==> config.mk <==
export PLATFORM = ihp-sg13g2
export DESIGN_NAME = ms_timeout_timer
export DESIGN_NICKNAME = d
export VERILOG_FILES = /design/src/rtl/ms_timeout_timer.sv
export SDC_FILE = /design/constraint.sdc
export NUM_CORES = 1
export LEC_CHECK = 0
export ABC_AREA = 1
export BUFFER_PORTS_ARGS = -buffer_cell sg13g2_buf_4
export CAP_MARGIN = 15
export CORE_AREA = 22 22 85 88
export CTS_BUF_LIST = sg13g2_buf_2
export DETAILED_ROUTE_END_ITERATION = 8
export DIE_AREA = 0 0 107 110
export PLACE_DENSITY_LB_ADDON = 0.08
export SLEW_MARGIN = 0
export SYNTH_ARGS = -nofsm -noshare
export SYNTH_HDL_FRONTEND = slang
export SYNTH_SLANG_ARGS = --single-unit
==> constraint.sdc <==
create_clock -name sb_clk -period 2.9 [get_ports sb_clk]
set_clock_uncertainty 0.15 [all_clocks]
set_input_delay 0.435 -clock sb_clk [delete_from_list [all_inputs] [get_ports sb_clk]]
set_output_delay 0.435 -clock sb_clk [all_outputs]
set_load 0.01 [all_outputs]
==> src/rtl/ms_timeout_timer.sv <==
// Millisecond timeout engine: turns ms_clk rising edges into sb_clk-domain ticks
// and counts them against a selectable limit, pulsing timeout on expiry.
`timescale 1ns/1ps

module ms_timeout_timer #(
    parameter int unsigned COUNT_W = 10,
    parameter int unsigned LIMIT0  = 3,
    parameter int unsigned LIMIT1  = 12,
    parameter int unsigned LIMIT2  = 500,
    parameter int unsigned LIMIT3  = 1000
) (
    input  logic               sb_clk,
    input  logic               rst,
    input  logic               ms_clk,
    input  logic               timer_start,
    input  logic               timer_stop,
    input  logic [1:0]         timer_sel,
    output logic               timer_busy,
    output logic               timeout,
    output logic [COUNT_W-1:0] elapsed
);

    typedef enum logic {
        IDLE = 1'b0,
        RUN  = 1'b1
    } state_t;

    state_t             state_q;
    state_t             state_nxt;
    logic               ms_q;
    logic [COUNT_W-1:0] limit_q;
    logic [COUNT_W-1:0] limit_nxt;
    logic [COUNT_W-1:0] elapsed_nxt;
    logic               busy_nxt;
    logic               timeout_nxt;

    logic               tick_c;
    logic [COUNT_W:0]   elapsed_inc_c;
    logic [COUNT_W-1:0] sel_limit_c;

    // ms_clk is slow and divider-derived, so it is treated as plain data here
    assign tick_c        = ms_clk & ~ms_q;
    assign elapsed_inc_c = {1'b0, elapsed} + (COUNT_W+1)'(1);

    // Limit table, truncated to the counter width
    always_comb begin
        sel_limit_c = COUNT_W'(LIMIT0);
        case (timer_sel)
            2'd0: sel_limit_c = COUNT_W'(LIMIT0);
            2'd1: sel_limit_c = COUNT_W'(LIMIT1);
            2'd2: sel_limit_c = COUNT_W'(LIMIT2);
            2'd3: sel_limit_c = COUNT_W'(LIMIT3);
            default: sel_limit_c = COUNT_W'(LIMIT0);
        endcase
    end

    // Next-state and output logic; start beats stop beats tick
    always_comb begin
        state_nxt   = state_q;
        limit_nxt   = limit_q;
        elapsed_nxt = elapsed;
        busy_nxt    = timer_busy;
        timeout_nxt = 1'b0;

        case (state_q)
            IDLE: begin
                if (timer_start) begin
                    limit_nxt   = sel_limit_c;
                    elapsed_nxt = '0;
                    busy_nxt    = 1'b1;
                    state_nxt   = RUN;
                end
            end
            RUN: begin
                if (timer_start) begin
                    limit_nxt   = sel_limit_c;
                    elapsed_nxt = '0;
                    busy_nxt    = 1'b1;
                end else if (timer_stop) begin
                    busy_nxt    = 1'b0;
                    state_nxt   = IDLE;
                end else if (tick_c) begin
                    // >= also covers a zero limit, which expires on the first tick
                    if (elapsed_inc_c >= {1'b0, limit_q}) begin
                        elapsed_nxt = limit_q;
                        timeout_nxt = 1'b1;
                        busy_nxt    = 1'b0;
                        state_nxt   = IDLE;
                    end else begin
                        elapsed_nxt = elapsed_inc_c[COUNT_W-1:0];
                    end
                end
            end
            default: state_nxt = IDLE;
        endcase
    end

    // State and output registers
    always_ff @(posedge sb_clk or negedge rst) begin
        if (!rst) begin
            state_q    <= IDLE;
            ms_q       <= 1'b0;
            limit_q    <= '0;
            elapsed    <= '0;
            timer_busy <= 1'b0;
            timeout    <= 1'b0;
        end else begin
            state_q    <= state_nxt;
            ms_q       <= ms_clk;
            limit_q    <= limit_nxt;
            elapsed    <= elapsed_nxt;
            timer_busy <= busy_nxt;
            timeout    <= timeout_nxt;
        end
    end

endmodule
==> results.md <==
- # setup viols final: 0
- Die X: 107 um
- Main combinational cell family by area after synthesis: simple AND/OR/NAND/NOR gates
- Yosys warns: 1
- Non-Filler Instances: 194
- Clk slew on worst S/H paths: 60 ps
- Final hold slack: 160 ps
- ANT nets after route: 0
- CTS resizes: 0
- RR Startpoint: elapsed[1]
- Worst vdd ir: 2.57 mV
- Final worst-path cycle share: 63.5%
- CP cell instances: nand2_2, nor3_2, nand4_1, nor2_2, nand2_2, nand2_2, nand2_1, nand2_1, nand3_1, buf_1, nand3_1, nand2_1, nand2_1, nand2_1
- Hold Path Class: reg2reg
- Tmin final: 1840 ps
- Crit. Startpoint: elapsed[1]
- Simple-gate share of the synthesized area: 42.5%
- # Taps: 0
- Fillers: 224
- Crit path DAT: 1770 ps
- Synthesis-stage register bit count: 20
- Setup TNS: 0 ps
- Initial antenna violation count: 0
- XOR/XNOR share of the synthesized area: 1.32%
- First-pass GRT wire length: 6.08 mm
- Area of the multi-input gates: 0.00107 mm2
- Reg2reg path depth: 14
- CTS Sinks: 20
- Final hold violations: 0
- DRT Pass-1 Iters: 4
- Worst setup SP type: flip-flop
- Drt initial violations: 95
- Mux cell area share after synthesis: 0%
- PD cells: 209 mW/mm2
- Vias in the first global route: 1105
- Storage cell area: 980 um2
- Die height: 110 um
- CTS tree: built
- Worst Setup EP: elapsed[1]
- PortBufs: 18
- Nets@finish: 203
- Clock Tree Root: buf_2
- Deepest clock path buffer count: 2
- Diode count: 0
- Complex-gate fraction of the synthesized area: 4.94%
- Worst-Skew Late Latency: 190 ps
- Cell variety after synth: 25
- Vias: 1091
- Post-Syn Area: 0.00220 mm2
- Cell Rows: 17
- Cell mode on critical path: nand2_1
- H-tree Lvls: 2
- Worst path slowest cell: dfrbpq_1
- Reg2reg end: elapsed[1]
- Max-slew violation count: 0
- Buf/Inv on CP: 1
- Largest net degree at the start of global routing: 9
- Routability congestion estimate: 0.492
- Max-fanout violation count: 0
- CTS buffer count: 5
- Syn Area/Cell: 13.2 um2
- Number of stages on the worst setup path: 14
- Mapped Cells: 167
- CP peak stage delay: 260 ps
- Overflow after GRT: 0
- Total GRT Usage: 4.69%
- Worst slew pin tran: 247 ps
- Total power draw: 0.000526 W
- Fraction of layout cells with a size suffix above 1: 18.6%
- Worst R2R Setup Slack: 1060 ps
- Max transition margin: 90.2%
- Post-DP HPWL: 2.99 mm
- Post-DR vias/cell: 5.62
- Die area: 0.0118 mm2
- Max Cap Viol: 0
- Number of hold buffers added after CTS: 0
- Endpoint class of the critical path: flip-flop
- DRC violations left: 0
- Initial core utilization: 54.6%
- Placed cell count: 189
- Final WL: 3.65 mm
- Worst-path maximum fanout: 8
- WL/cell: 18.8 um
- Sequential fraction of the synthesis area: 44.4%
- Crit Path Class: reg2reg
- Syn Nets: 174
- Core Area: 0.00404 mm2
- Critical path's top delay family: simple AND/OR/NAND/NOR gates
- Status: complete, no violations
- Postcts setup bufs: 0
- P_leak: 108 nW
- RSZ-0062 raised after global routing: false
- IO Pins: 19
- Syn-to-layout area delta: 14.2%
- Fmax: 543 MHz
- Crit path required time: 2830 ps
==> sequential cells by signal, summed over array words and instances (netlist names) <==
register,cells
elapsed,10
limit_q,6
ms_q,1
state_q,1
timeout,1
timer_busy,1
==> worst min-delay path: stages (launching register included) <==
cell and delay, ps:
dfrbpq_1 190, nor2_1 60, a21oi_1 30
==> synth_stat cells <==
library cell,instances,area share [%]
nand2_2,8,4.0
buf_1,1,0.33
inv_4,1,0.49
inv_2,1,0.33
nor2b_1,3,1.2
a21oi_1,1,0.41
dfrbpq_1,20,44
nand3_1,26,11
o21ai_1,5,2.1
nor2_1,8,2.6
buf_4,1,0.66
nor3_1,1,0.41
nand2_1,61,20
a21oi_2,1,0.66
a221oi_1,1,0.66
xor2_1,1,0.66
nor2_2,1,0.49
buf_8,1,1.1
and2_1,1,0.41
a21o_1,2,1.2
xnor2_1,1,0.66
inv_1,16,4.0
nor3_2,1,0.74
nand2b_1,2,0.82
nand4_1,2,0.99
==> where the power goes <==
group / internal (W) / total (W) / switching [W]
clock network: 0.0000343 / 0.0000904 / 0.0000560
logic: 0.0000203 / 0.0000487 / 0.0000283
registers: 0.000382 / 0.000387 / 0.00000513
==> how the worst min path moves through the flow <==
stage | from | end | slack (ps) | depth (start not counted)
3_5_place_dp | timer_busy | timer_busy | 140 | 2
5_1_grt | ms_clk | ms_q | 150 | 1
3_3_place_gp | timer_busy | timer_busy | 140 | 2
2_1_floorplan | limit_q[4] | limit_q[4] | 130 | 2
4_1_cts | timer_busy | timer_busy | 160 | 2
6_report | timer_busy | timer_busy | 160 | 2
==> per-stage QoR <==
stage          utilization, %  area [um2]  setup WS [ps]
2_1_floorplan               -        2200           1290
3_3_place_gp             61.2        2470           1130
6_report                 62.3        2520           1060
4_1_cts                  62.3        2520           1060
3_5_place_dp             61.2        2470           1080
5_1_grt                  62.3        2520            867
==> layout by cell type, fill, tap and decap left out <==
cell type  synthesis  routed
nand2_1           61      61
nand3_1           26      26
dfrbpq_1          20      20
buf_4              1      18
inv_1             16      16
nand2_2            8       8
nor2_1             8       8
buf_1              1       7
o21ai_1            5       5
buf_2              0       5
nor2b_1            3       3
nand2b_1           2       2
nand4_1            2       2
a21o_1             2       2
inv_4              1       1
inv_2              1       1
nor3_2             1       1
xnor2_1            1       1
nor2_2             1       1
a21oi_2            1       1
and2_1             1       1
a21oi_1            1       1
nor3_1             1       1
a221oi_1           1       1
xor2_1             1       1
==> layout make-up <==
class                      count  area share, %
multi-input combinational    126           42.7
clock buffer                   5           1.80
inverter                      18           4.18
sequential                    20           38.9
timing repair buffer          25           12.4
==> metal layers <==
| metal | share of wire, % | wire length [um] | GRT usage (%) | up-vias |
|---|---|---|---|---|
| Metal5 | 0 | 0 | 0 | - |
| Metal4 | 2.0 | 73 | 0 | 0 |
| Metal3 | 46 | 1660 | 7.48 | 16 |
| Metal2 | 52 | 1910 | 11.7 | 473 |
| Metal1 | - | - | - | 602 |
==> kinds of logic after synthesis <==
kind of cell	after synthesis
flops	20
compound gates	10
buf+inv	21
xor+xnor	2
simple gates	114
Note: power is estimated with default switching activity, not from simulation.
